File: src/rtl/rpn_pkg.sv
// Types and constants shared along the RPN input path: the digit encoder,
// the ASCII decode stage and digits_to_word.
package rpn_pkg;

  typedef enum logic [1:0] {
    IDLE  = 2'd0,
    ACCUM = 2'd1,
    OUT   = 2'd2
  } state_e;

  localparam int                 DIGIT_W = 4;
  localparam logic [DIGIT_W-1:0] BCD_MAX = 4'd9;

endpackage

File: src/rtl/digits_to_word_bcd_mac_step.sv
// One radix-10 multiply-accumulate step: acc*10 + din, saturating at 2^WIDTH-1.
// A digit above 9 is flagged and leaves acc untouched.
module bcd_mac_step
  import rpn_pkg::*;
#(
  parameter int WIDTH = 16
) (
  input  logic [WIDTH-1:0]   acc,
  input  logic [DIGIT_W-1:0] din,
  output logic [WIDTH-1:0]   acc_next_sat,
  output logic               ovf,
  output logic               bad
);

  localparam int XW = WIDTH + 4;

  logic [XW-1:0] acc_x;
  logic [XW-1:0] prod;
  logic [XW-1:0] sum;

  // x10 as shift-and-add; WIDTH+4 bits holds (2^WIDTH-1)*10+15 without wrap
  assign acc_x = XW'(acc);
  assign prod  = (acc_x << 3) + (acc_x << 1);
  assign sum   = prod + XW'(din);

  always_comb begin
    bad          = (din > BCD_MAX);
    ovf          = 1'b0;
    acc_next_sat = acc;
    if (!bad) begin
      if (sum > XW'({WIDTH{1'b1}})) begin
        ovf          = 1'b1;
        acc_next_sat = '1;
      end else begin
        acc_next_sat = sum[WIDTH-1:0];
      end
    end
  end

endmodule

File: src/rtl/digits_to_word.sv
// Accumulates an MSD-first BCD digit stream into an unsigned binary word,
// one result per group with sticky overflow / bad-digit flags.
module digits_to_word
  import rpn_pkg::*;
#(
  parameter int WIDTH      = 16,
  parameter int MAX_DIGITS = 6
) (
  input  logic               clk,
  input  logic               rst_n,
  input  logic [DIGIT_W-1:0] din,
  input  logic               din_valid,
  input  logic               din_last,
  output logic               din_ready,
  input  logic               clear,
  output logic [WIDTH-1:0]   dout,
  output logic               dout_valid,
  output logic               err_ovf,
  output logic               err_digit
);

  // counter saturates one past the limit so a long group never wraps back in range
  localparam int            CW      = $clog2(MAX_DIGITS + 2);
  localparam logic [CW-1:0] CNT_LIM = CW'(MAX_DIGITS + 1);
  localparam logic [CW-1:0] CNT_MAX = CW'(MAX_DIGITS);

  state_e           state_q, state_d;
  logic [WIDTH-1:0] acc_q, acc_d;
  logic [CW-1:0]    cnt_q, cnt_d;
  logic             ovf_q, ovf_d;
  logic             bad_q, bad_d;
  logic [WIDTH-1:0] dout_q, dout_d;
  logic             err_ovf_q, err_ovf_d;
  logic             err_digit_q, err_digit_d;

  logic [WIDTH-1:0] step_acc;
  logic             step_ovf, step_bad;
  logic [CW-1:0]    cnt_new;
  logic             cnt_ovf;
  logic [WIDTH-1:0] acc_upd;
  logic             dig_ovf;
  logic             accept;

  bcd_mac_step #(.WIDTH(WIDTH)) u_step (
    .acc          (acc_q),
    .din          (din),
    .acc_next_sat (step_acc),
    .ovf          (step_ovf),
    .bad          (step_bad)
  );

  assign din_ready  = (state_q != OUT);
  assign dout_valid = (state_q == OUT);
  assign dout       = dout_q;
  assign err_ovf    = err_ovf_q;
  assign err_digit  = err_digit_q;

  assign accept  = din_valid && din_ready && !clear;
  assign cnt_new = (cnt_q == CNT_LIM) ? cnt_q : cnt_q + CW'(1);
  assign cnt_ovf = (cnt_new > CNT_MAX);
  assign acc_upd = cnt_ovf ? acc_q : step_acc;
  assign dig_ovf = step_ovf || cnt_ovf;

  always_comb begin
    state_d     = state_q;
    acc_d       = acc_q;
    cnt_d       = cnt_q;
    ovf_d       = ovf_q;
    bad_d       = bad_q;
    dout_d      = dout_q;
    err_ovf_d   = err_ovf_q;
    err_digit_d = err_digit_q;
    case (state_q)
      IDLE, ACCUM: begin
        if (clear) begin
          state_d = IDLE;
          acc_d   = '0;
          cnt_d   = '0;
          ovf_d   = 1'b0;
          bad_d   = 1'b0;
        end else if (accept) begin
          acc_d = acc_upd;
          cnt_d = cnt_new;
          ovf_d = ovf_q || dig_ovf;
          bad_d = bad_q || step_bad;
          if (din_last) begin
            state_d     = OUT;
            dout_d      = acc_upd;
            err_ovf_d   = ovf_q || dig_ovf;
            err_digit_d = bad_q || step_bad;
          end else begin
            state_d = ACCUM;
          end
        end
      end
      OUT: begin
        state_d = IDLE;
        acc_d   = '0;
        cnt_d   = '0;
        ovf_d   = 1'b0;
        bad_d   = 1'b0;
      end
      default: state_d = IDLE;
    endcase
  end

  always_ff @(posedge clk or negedge rst_n) begin
    if (!rst_n) begin
      state_q     <= IDLE;
      acc_q       <= '0;
      cnt_q       <= '0;
      ovf_q       <= 1'b0;
      bad_q       <= 1'b0;
      dout_q      <= '0;
      err_ovf_q   <= 1'b0;
      err_digit_q <= 1'b0;
    end else begin
      state_q     <= state_d;
      acc_q       <= acc_d;
      cnt_q       <= cnt_d;
      ovf_q       <= ovf_d;
      bad_q       <= bad_d;
      dout_q      <= dout_d;
      err_ovf_q   <= err_ovf_d;
      err_digit_q <= err_digit_d;
    end
  end

endmodule

File: config.mk
export PLATFORM = asap7
export DESIGN_NAME = digits_to_word
export DESIGN_NICKNAME = d
export VERILOG_FILES = /design/src/rtl/rpn_pkg.sv /design/src/rtl/digits_to_word_bcd_mac_step.sv /design/src/rtl/digits_to_word.sv
export SDC_FILE = /design/constraint.sdc
export NUM_CORES = 1
export LEC_CHECK = 0
export BUFFER_PORTS_ARGS = -buffer_cell BUFx2_ASAP7_75t_R
export CORE_ASPECT_RATIO = 1.2
export CORE_MARGIN = 1
export CORE_UTILIZATION = 50
export CORNER = WC
export DETAILED_ROUTE_END_ITERATION = 12
export GPL_ROUTABILITY_DRIVEN = 0
export GPL_TIMING_DRIVEN = 0
export PLACE_DENSITY_LB_ADDON = 0.15
export SLEW_MARGIN = 20
export SYNTH_ARGS = -nofsm -noshare
export SYNTH_HDL_FRONTEND = slang
export SYNTH_HIERARCHICAL = 1
export SYNTH_MINIMUM_KEEP_SIZE = 0
export SYNTH_SLANG_ARGS = --single-unit
File: constraint.sdc
# times in ps, capacitances in fF
create_clock -name clk -period 1280 [get_ports clk]
set_input_delay 320 -clock clk [delete_from_list [all_inputs] [get_ports clk]]
set_output_delay 320 -clock clk [all_outputs]
set_load 0.5 [all_outputs]
---- After elaboration in Yosys (flattened, before gate mapping) ----
Cells that the tools add are included.
operators by class
  $add $sub $neg .......................... 3
  $lt $le $gt $ge ......................... 3
  eq/ne operators ......................... 5
  mux-type cells .......................... 22
  bitwise operators ....................... 1
  reductions and logical operators ........ 11
operators by type and width
  operator                count
  $mux W16                5
  $pmux W16 S2            1
  $add A19 B17 Y20        1
  $add A20 B4 Y20         1
  $gt A20 B16 Y1 const B  1
  $mux W3                 3
  $mux W2                 4
  $mux W1                 6
  $pmux W3 S2             1
  $gt A4 B4 Y1 const B    1
  $pmux W1 S2             2
  $reduce_and A4 Y1       1
  $add A3 B1 Y3 const B   1
  $eq A3 B3 Y1 const B    1
  $gt A3 B3 Y1 const B    1
  $logic_or A1 B1 Y1      3
  $ne A3 B3 Y1 const B    1
  $eq A2 B1 Y1 const B    1
  $eq A2 B2 Y1 const B    1
  $logic_and A1 B1 Y1     2
  $logic_not A2 Y1        1
  $ne A2 B2 Y1 const B    1
  $reduce_and A2 Y1       1
  $reduce_bool A2 Y1      1
  3 further kinds         3
storage, ports and cells
  bits in registers ....................... 41
  bits of input ports ..................... 9
  output and inout port bits .............. 20
  word-level logic and storage cells ...... 53

---- Longest topological paths before layout ----
Gate-level depths: netlist of run 1.
  word-level depth ........................ 10
  gate-level depth with buffers ........... 18
  mapped depth without buffers ............ 15

---- Hierarchy ----
The synthesis of run 1 kept the hierarchy.
modules (own cells, without submodules)
  module          instances  cells each  area an instance (um2)  sequential area each (um2)
  bcd_mac_step    1          305         32.455                  0.000
  digits_to_word  1          207         30.268                  15.542

---- Worst setup path after synthesis of run 1 ----
OpenSTA, ideal clock, no wires.
  path type ............................... in2reg
  from .................................... input port din[3]
  to ...................................... register dout_q[10], in the netlist dout[10]
  setup time .............................. 14.2 ps
  data arrival time ....................... 1107.2 ps
  data required time ...................... 1265.8 ps
  setup slack ............................. 158.6 ps
  stages on the path ...................... 16
  path buffers ............................ 2
  cells stage by stage .................... INVx1 -> BUFx2 -> FAx1 -> FAx1 -> INVx1 -> OA211x2 -> NOR2x1 -> AO221x1 -> AOI211x1 -> OA21x2 -> OR4x2 -> BUFx6f -> OA33x2 -> NAND2x1 -> OA211x2 -> AOI21x1
on the way
  cells in the longest elaborated chain, start to end .. 5
  elaborated cells on any way between the ends .. 6
  classes of those cells .................. 1 x add/sub; 2 x order compare; 3 x mux
RTL lines
  what                    line                               RTL
  start: declaration      digits_to_word.sv:11               input logic [DIGIT_W-1:0] din,
  $add A20 B4 Y20         digits_to_word_bcd_mac_step.sv:24  assign sum = prod + XW'(din);
  $gt A20 B16 Y1          digits_to_word_bcd_mac_step.sv:31  if (sum > XW'({WIDTH{1'b1}})) begin
  $mux W16                digits_to_word_bcd_mac_step.sv:31
  $mux W16 (*)            digits_to_word_bcd_mac_step.sv:30  if (!bad) begin
  named net step_acc[10]  digits_to_word.sv:36               logic [WIDTH-1:0] step_acc;
  $mux W16 (*)            digits_to_word.sv:61               assign acc_upd = cnt_ovf ? acc_q : step_acc;
  end signal: assignment  digits_to_word.sv:123              dout_q <= dout_d;
  end: declaration        digits_to_word.sv:32               logic [WIDTH-1:0] dout_q, dout_d;
The timed path passes the listed nets; every way through them passes the cells marked *.
A chain may end at the register's enable or synchronous reset.

---- Final worst setup path of run 1 ----
  from .................................... input port din[3]
  to ...................................... register dout_q[13], in the netlist dout[13]
Same word-level chain as after synthesis.

==> results.sh, run 1 <==
export IMPL_hold_class="reg -> reg"
export IMPL_cts_sinks=41
export IMPL_vias=4857
export IMPL_grt_max_degree=42
export IMPL_synth_flop_cell="DFFASRHQNx1"
export IMPL_grt_pass1_vias=4428
export IMPL_stdcell_area_sq_um=69.9
export IMPL_yosysMostFrequentCell="INVx1"
export IMPL_pwr_share_clk_pct=14.7
export IMPL_max_slew_margin_rel_pct=40.8
export IMPL_ys_seq_area_share_pct=24.8
export IMPL_final_antenna_net_count=0
export IMPL_ys_types=39
export IMPL_power_share_combinational_pct=57.4
export IMPL_postCtsSetupRepairBufs=0
export IMPL_yosys_area_share_simple_pct=22.9
export IMPL_routed_wl_microns=1320
export IMPL_synthTopCellsByArea="DFFASRHQNx1, XNOR2x2, NAND2x1"
export IMPL_whs_ps=82.1
export IMPL_avgSynthCellArea_sq_um=0.123
export IMPL_max_stage_delay_ps=149
export IMPL_period_minus_slack_ps=1184
export IMPL_drt_iter0_drc=182
export IMPL_regArea_sq_um=15.5
export IMPL_setup_viol=0
export IMPL_async_flop_share_pct=100
export IMPL_coreArea_sq_um=123
export IMPL_drive_above_1_share_pct=40.5
export IMPL_endpoint_kind="flop"
export IMPL_synth_compound_area_share_pct=26.1
export IMPL_clkTransAtPathRegs_ps=39
export IMPL_cts_hold_buffers_added=0
export IMPL_drc=0
export IMPL_synth_comb_area_leader="compound AO/OA/AOI/OAI gates"
export IMPL_p_per_area_mw_per_mm2=1770
export IMPL_m2_length_microns=472
export IMPL_yosysTopAreaCell="DFFASRHQNx1"
export IMPL_grt_pass1_wl_microns=2140
export IMPL_root_buffer="BUFx4"
export IMPL_place_inst=669
export IMPL_cts_resized=0
export IMPL_die_w_microns=12.2
export IMPL_clk_latency_ps=83
export IMPL_synth_fa_ha_area_share_pct=2.86
export IMPL_fill_cells=712
export IMPL_crit_chain="BUFx2, INVx1, BUFx2, FAx1, FAx1, INVx1, OA211x2, NOR2x1, AO221x1, AOI211x1, OA21x2, OR4x2, BUFx6f, OA33x2, NAND2x1, OA211x2, AOI21x1"
export IMPL_die_h_microns=14.3
export IMPL_cts_tree="built"
export IMPL_synth_warnings=33
export IMPL_dpl_cell_area_sq_um=69.1
export IMPL_crit_slowest_cell="FAx1"
export IMPL_n_antenna_cell=0
export IMPL_power_switching_uw=48.2
export IMPL_clockBufferDepth=2
export IMPL_startpoint_type="primary input"
export IMPL_hpwl_microns=1040
export IMPL_fmax_mhz=845
export IMPL_fin_util_pct=56.7
export IMPL_final_nets=598
export IMPL_seqPwrFrac_pct=27.9
export IMPL_cell_internal_pwr_uw=74.9
export IMPL_grtUsageTotal_pct=9.18
export IMPL_required_ps=1357
export IMPL_port_buffers=27
export IMPL_synthCells=512
export IMPL_syn_to_final_growth_pct=11.5
export IMPL_skew_ps=7.48
export IMPL_vdd_drop_max_mv=0.709
export IMPL_fp_dieArea_sq_um=174
export IMPL_cp_max_fo=10
export IMPL_yosysTopAreaCellShare_pct=24.8
export IMPL_wl_per_cell_microns=1.94
export IMPL_status="completed"
export IMPL_rows=45
export IMPL_critical_path_top_delay_family="compound AO/OA/AOI/OAI gates"
export IMPL_syn_area_sq_um=62.7
export IMPL_cap_violations=0
export IMPL_multi_input_area_sq_um=38.6
export IMPL_period_share_pct=92.5
export IMPL_rsz0062_at_grt="false"
export IMPL_path_class="in -> reg"
export IMPL_fin_cells=677
export IMPL_slew_viol_final=0
export IMPL_leakagePower_uw=0.801
export IMPL_ys_seq_elements=41
export IMPL_swShare_pct=38.9
export IMPL_synth_xor_area_share_pct=9.74
export IMPL_cts_max_level=2
export IMPL_gr_total_overflow=0
export IMPL_first_pass_iters=4
export IMPL_worst_pin_slew_ps=189
export IMPL_hold_viol=0
export IMPL_wl_m4_microns=88
export IMPL_routed_via_density=7.17
export IMPL_path_buf_inv=5
export IMPL_m3_length_microns=730
export IMPL_cts_buffers=5
export IMPL_synth_common_cells="INVx1, NAND2x1, DFFASRHQNx1"
export IMPL_ios=29
export IMPL_start_util_pct=50.9
export IMPL_fin_tns_setup_ps=0
export IMPL_arrival_ps=1260
==> cell families (layout without fill, tap and decap cells) <==
logic type      after synthesis  after routing
compound gates              139            139
xor+xnor                     38             38
fa+ha+maj                    12             12
buf+inv                     125            160
flops                        41             41
other cells                   1             41
simple gates                156            156
==> worst paths after layout <==
kind                            startpoint  endpoint  depth (start not counted)  slack [ps]
worst max-delay path                din[3]  dout[13]                         17          96
worst min-delay path              dout[11]  dout[11]                          1          82
worst max register to register    acc_q[2]  dout[13]                         17         282
worst min register to register    dout[11]  dout[11]                          1          82
max in group asynchronous            rst_n   dout[1]                          1         967
min in group asynchronous            rst_n  cnt_q[0]                          1         261
==> registers in the layout, indices dropped and copies added (netlist names) <==
name,cells
dout,16
state_q,2
bad_q,1
ovf_q,1
err_digit,1
acc_q,16
err_ovf,1
cnt_q,3
==> cell type report <==
type                       instances  share of cell area (%)
inverter                          65                    4.23
tie                               41                    2.56
clock buffer                       6                   0.980
clock inverter                     2                   0.229
multi-input combinational        345                    55.3
tap                               90                    3.75
timing repair buffer              27                    2.84
sequential                        41                    22.2
buffer                            60                    7.92
==> per-layer routing <==
| metal | GRT usage [%] | share of wire (%) |
|---|---|---|
| M2 | 20.6 | 36 |
| M3 | 20.4 | 55 |
| M4 | 1.17 | 6.7 |
| M5 | 1.87 | 1.8 |
| M6 | 0 | 0 |
| M7 | 0 | 0 |
==> placed cells by master (no fill, tap or decap), types with 16 or more instances in the layout <==
cell type	netlist	final
AOI21x1	21	21
BUFx2	30	56
OA211x2	27	27
OA21x2	16	16
AO32x1	19	19
TIEHIx1	1	41
OR3x1	19	19
AND3x1	31	31
AND2x2	21	21
NAND2x1	44	44
XNOR2x2	25	25
INVx1	63	63
AO21x1	23	23
DFFASRHQNx1	41	41
BUFx3	21	22
==> through the flow <==
| stage | total power [uW] | setup slack, ps |
|---|---|---|
| 2_1_floorplan | 94.1 | 159 |
| 6_report | 124 | 96.3 |
| 3_5_place_dp | 106 | 11.0 |
| 3_3_place_gp | 105 | 24.5 |
| 4_1_cts | 124 | 103 |
| 5_1_grt | 129 | 68.2 |
==> power groups by stage <==
stage / Clock [uW] / Sequential (uW) / Combinational (uW)
after floorplan: 0 / 34.8 / 59.2
after global placement: 0 / 35.2 / 70.1
after detailed placement: 0 / 35.3 / 70.7
after CTS: 18.5 / 34.6 / 71.0
after global routing: 19.4 / 34.9 / 74.4
final: 18.2 / 34.6 / 71.1
No activity file was read; power rests on OpenSTA's default activity.
==> run 2: changes to the inputs <==
- PLACE_DENSITY: unset -> 0.74
- PLACE_DENSITY_LB_ADDON: 0.15 -> unset
- SLEW_MARGIN: 20 -> unset
==> run 2 against run 1 <==
  * Highest routed layer unchanged
  * Critical endpoint unchanged
  * Clock power is 2% higher
  * Critical path depth stayed put
  * Register-to-register slack better by 7 ps
  * Largest cell class unchanged
  * Total power is 0.13% higher
  * Global-route usage is 0.34 points lower
  * Design area stayed put
  * Sequential share of layout area stayed put
  * Worst setup slack better by 7.4 ps
  * Worst hold slack better by 0.66 ps
  * Cell count stayed put
==> results.sh, run 2 (synthesized netlist as in run 1, its figures left out) <==
export IMPL_required_ps=1355
export IMPL_cap_violations=0
export IMPL_hpwl_microns=1010
export IMPL_final_common_cell="INVx1"
export IMPL_worst_slack_ps=104
export IMPL_period_minus_slack_ps=1176
export IMPL_wl_per_cell_microns=1.87
export IMPL_regArea_sq_um=15.5
export IMPL_clockBufferDepth=2
export IMPL_final_antenna_net_count=0
export IMPL_routed_via_density=7.04
export IMPL_ios=29
export IMPL_die_w_microns=12.2
export IMPL_syn_to_final_growth_pct=11.5
export IMPL_busiest_layer="M3"
export IMPL_fmax_mhz=850
export IMPL_worst_pin_slew_ps=281
export IMPL_postCtsSetupRepairBufs=0
export IMPL_use_m3_pct=19.9
export IMPL_coreArea_sq_um=123
export IMPL_place_inst=669
export IMPL_fin_tns_setup_ps=0
export IMPL_cts_max_level=2
export IMPL_n_antenna_cell=0
export IMPL_grtUsageTotal_pct=8.84
export IMPL_fin_cells=677
export IMPL_r2r_end="dout[13]"
export IMPL_endpoint="dout[13]"
export IMPL_cts_hold_buffers_added=0
export IMPL_rows=45
export IMPL_cts_tree="built"
export IMPL_port_buffers=27
export IMPL_timing_critical_path_from="din[3]"
export IMPL_endpoint_kind="flop"
export IMPL_drive_above_1_share_pct=40.5
export IMPL_fill_cells=670
export IMPL_period_share_pct=91.9
export IMPL_clk_latency_ps=82
export IMPL_slew_viol_final=0
export IMPL_whs_ps=82.8
export IMPL_start_util_pct=50.9
export IMPL_rsz0062_at_grt="false"
export IMPL_hold_viol=0
export IMPL_leakagePower_uw=0.801
export IMPL_grt_use_m2_pct=19.5
export IMPL_dpl_cell_area_sq_um=69.1
export IMPL_root_buffer="BUFx4"
export IMPL_cp_max_fo=10
export IMPL_first_pass_iters=4
export IMPL_startpoint_type="primary input"
export IMPL_layout_common_cells="INVx1, BUFx2, NAND2x1, DFFASRHQNx1, TIEHIx1"
export IMPL_path_class="in -> reg"
export IMPL_vdd_drop_max_mv=0.652
export IMPL_grtUsagem4_pct=0.961
export IMPL_routed_wl_microns=1270
export IMPL_final_nets=598
export IMPL_drc=0
export IMPL_skew_ps=5.08
export IMPL_grt_pass1_wl_microns=2090
export IMPL_r2r_cells=17
export IMPL_vias=4768
export IMPL_drt_iter0_drc=130
export IMPL_cts_resized=0
export IMPL_setup_viol=0
export IMPL_max_slew_margin_rel_pct=12.1
export IMPL_cts_buffers=5
export IMPL_r2r_start="acc_q[2]"
export IMPL_cts_sinks=41
export IMPL_grt_pass1_vias=4476
export IMPL_arrival_ps=1251
export IMPL_place_ws_ps=22.9
export IMPL_hold_class="reg -> reg"
export IMPL_fp_dieArea_sq_um=174
export IMPL_r2r_setup_slack_ps=289
export IMPL_die_h_microns=14.3
export IMPL_gr_total_overflow=0
export IMPL_multi_input_area_sq_um=38.6
export IMPL_grt_max_degree=42
export IMPL_stdcell_area_sq_um=69.9
export IMPL_status="completed"
export IMPL_clkTransAtPathRegs_ps=37
export IMPL_p_per_area_mw_per_mm2=1770
==> run 2: stage by stage <==
stage | util [%] | total power [uW]
4_1_cts | 56.7 | 124
6_report | 56.7 | 124
2_1_floorplan | - | 94.1
3_3_place_gp | 56.0 | 105
5_1_grt | 56.7 | 129
3_5_place_dp | 56.0 | 106
==> run 2: worst min path at each step <==
stage	end	cells past startpoint	slack, ps	from
floorplan	dout[10]	1	81	dout[10]
global placement	dout[3]	1	83	dout[3]
detailed placement	dout[10]	1	84	dout[10]
CTS	dout[10]	1	84	dout[10]
global route	dout[3]	1	86	dout[3]
finish	dout[9]	1	83	dout[9]
==> run 2: where the power goes <==
part	internal, uW	switching (uW)	total (uW)
Clock	8.60	9.97	18.6
Sequential	30.9	3.58	34.5
Combinational	35.9	34.3	70.9
==> run 2: critical path, stage by stage <==
cell      delay [ps]
BUFx2             36
INVx1             45
BUFx2             65
FAx1             148
FAx1              65
INVx1             39
OA211x2           71
NOR2x1            17
AO221x1           61
AOI211x1          49
OA21x2            49
OR4x2             93
BUFx6f            44
OA33x2            63
NAND2x1           22
OA211x2           44
AOI21x1           15
==> run 2: layout make-up <==
type / count / share of cell area, %
Tie cell: 41 / 2.56
Clock inverter: 2 / 0.209
Clock buffer: 6 / 1.02
Timing Repair Buffer: 27 / 2.81
Sequential cell: 41 / 22.2
Buffer: 60 / 7.92
Inverter: 65 / 4.23
Tap cell: 90 / 3.75
Multi-Input combinational cell: 345 / 55.3
==> run 2: layer usage <==
metal	routed length (microns)	vias to the layer above
M6	0	0
M4	83	26
M3	710	208
M7	0	-
M2	445	2666
M1	-	1868
M5	25	0
==> run 3: changes to the inputs <==
- GPL_TIMING_DRIVEN: 0 -> unset
- PLACE_DENSITY: 0.74 -> 0.72
==> run 3 against run 2 <==
  * First-iteration DRC count increased by 45%
  * Sequential share of layout area grew 1.8 points
  * Clock skew increased by 0.90 ps
  * Routed wire length decreased by 2.8%
  * Worst setup slack better by 87 ps
  * Worst hold slack gained 0.95 ps
  * Die area stayed put
  * Clock-buffer cell count unchanged
  * Sequential power is essentially flat
  * Global-route usage fell by 0.33 points
  * Critical path type unchanged
  * Critical endpoint is now dout[8]
==> results.sh, run 3 (synthesized netlist as in run 1, its figures left out) <==
export IMPL_status="completed"
export IMPL_fp_dieArea_sq_um=174
export IMPL_hold_viol=0
export IMPL_startpoint_type="primary input"
export IMPL_skew_ps=5.99
export IMPL_cap_violations=0
export IMPL_wl_m4_microns=106
export IMPL_grt_max_degree=35
export IMPL_drive_above_1_share_pct=34.6
export IMPL_worst_slack_ps=191
export IMPL_arrival_ps=1164
export IMPL_worst_pin_slew_ps=220
export IMPL_crit_slowest_cell="FAx1"
export IMPL_rows=45
export IMPL_rsz0062_at_grt="false"
export IMPL_routed_wl_microns=1230
export IMPL_final_antenna_net_count=0
export IMPL_hold_class="reg -> reg"
export IMPL_gr_total_overflow=0
export IMPL_final_nets=545
export IMPL_m3_length_microns=677
export IMPL_fmax_mhz=918
export IMPL_port_buffers=28
export IMPL_critical_path_top_delay_family="compound AO/OA/AOI/OAI gates"
export IMPL_cts_sinks=41
export IMPL_cts_resized=0
export IMPL_layout_common_cells="INVx1, NAND2x1, DFFASRHQNx1, TIEHIx1, BUFx2"
export IMPL_grt_pass1_wl_microns=2000
export IMPL_setup_viol=0
export IMPL_max_stage_delay_ps=142
export IMPL_root_buffer="BUFx4"
export IMPL_grt_pass1_vias=4204
export IMPL_clk_latency_ps=83
export IMPL_slew_viol_final=0
export IMPL_max_slew_margin_rel_pct=31.4
export IMPL_grtUsageTotal_pct=8.51
export IMPL_drt_iter0_drc=189
export IMPL_clkTransAtPathRegs_ps=38
export IMPL_n_antenna_cell=0
export IMPL_period_share_pct=85.1
export IMPL_cts_tree="built"
export IMPL_path_class="in -> reg"
export IMPL_postCtsSetupRepairBufs=0
export IMPL_coreArea_sq_um=123
export IMPL_routed_via_density=7.50
export IMPL_place_ws_ps=105
export IMPL_final_common_cell="INVx1"
export IMPL_r2r_setup_slack_ps=267
export IMPL_ios=29
export IMPL_cp_max_fo=17
export IMPL_r2r_start="acc_q[2]"
export IMPL_r2r_cells=15
export IMPL_cts_buffers=5
export IMPL_r2r_end="dout[8]"
export IMPL_timing_critical_path_from="din[3]"
export IMPL_p_per_area_mw_per_mm2=1800
export IMPL_fin_cells=624
export IMPL_vdd_drop_max_mv=0.688
export IMPL_cts_hold_buffers_added=0
export IMPL_clockBufferDepth=2
export IMPL_path_depth=15
export IMPL_hpwl_microns=920
export IMPL_crit_chain="BUFx2, INVx1, FAx1, FAx1, INVx1, OA211x2, NOR2x1, AO221x1, AOI211x1, OA21x2, OR4x2, OA33x2, NAND2x1, OA211x2, AOI21x1"
export IMPL_syn_to_final_growth_pct=3.30
export IMPL_die_w_microns=12.2
export IMPL_fin_tns_setup_ps=0
export IMPL_endpoint="dout[8]"
export IMPL_endpoint_kind="flop"
export IMPL_leakagePower_uw=0.661
export IMPL_path_buf_inv=3
export IMPL_vias=4680
export IMPL_cts_max_level=2
export IMPL_wl_per_cell_microns=1.97
export IMPL_period_minus_slack_ps=1089
export IMPL_die_h_microns=14.3
export IMPL_start_util_pct=50.9
export IMPL_first_pass_iters=4
export IMPL_p_total_uw=117
export IMPL_drc=0
export IMPL_m2_length_microns=419
export IMPL_place_inst=616
export IMPL_required_ps=1355
## run 3: worst min path at each step
stage             start       end  cells past startpoint
2_1_floorplan  dout[10]  dout[10]                      1
3_3_place_gp   dout[12]  dout[12]                      1
3_5_place_dp    dout[5]   dout[5]                      1
4_1_cts        dout[12]  dout[12]                      1
5_1_grt        dout[12]  dout[12]                      1
6_report       dout[12]  dout[12]                      1
## run 3: cell type report
cell class,count,area (sq um)
Clock buffer,6,0.583
Clock inverter,2,0.175
Fill cell,640,58.6
Inverter,65,2.96
Multi-Input combinational cell,345,38.6
Sequential cell,41,15.5
Tap cell,90,2.62
Tie cell,41,1.79
Timing Repair Buffer,34,2.48
## run 3: where the power goes
group	switching (uW)	internal (uW)	total (uW)
clock	10.3	6.79	17.1
sequential	3.89	30.8	34.8
combinational	33.0	31.1	64.7
total	47.1	68.8	117
## run 3: routing by layer
layer	vias to the layer above	global-route usage, %	share of wire, %
M1	1761	-	-
M2	2596	18.7	34
M3	290	18.9	55
M4	33	1.33	8.6
M5	0	1.82	2.1
M6	0	0	0
M7	-	0	0
## run 3: metrics by stage
step	hold slack (ps)	util (%)	instance area (sq um)
after floorplan	80.7	-	64.5
after CTS	83.4	52.5	64.8
after detailed placement	84.0	51.9	64.0
final	83.7	52.5	64.8
after global routing	87.0	52.5	64.8
after global placement	83.7	51.9	64.0
## run 3: worst reg2reg max path: cells and delay by family (launching register included)
kind	cells	stage delay [ps]
buffers and inverters	3	171
and+or+nand+nor	3	150
adders and majority gates	2	218
DFF	1	97
AOI/OAI and AO/OA	7	373
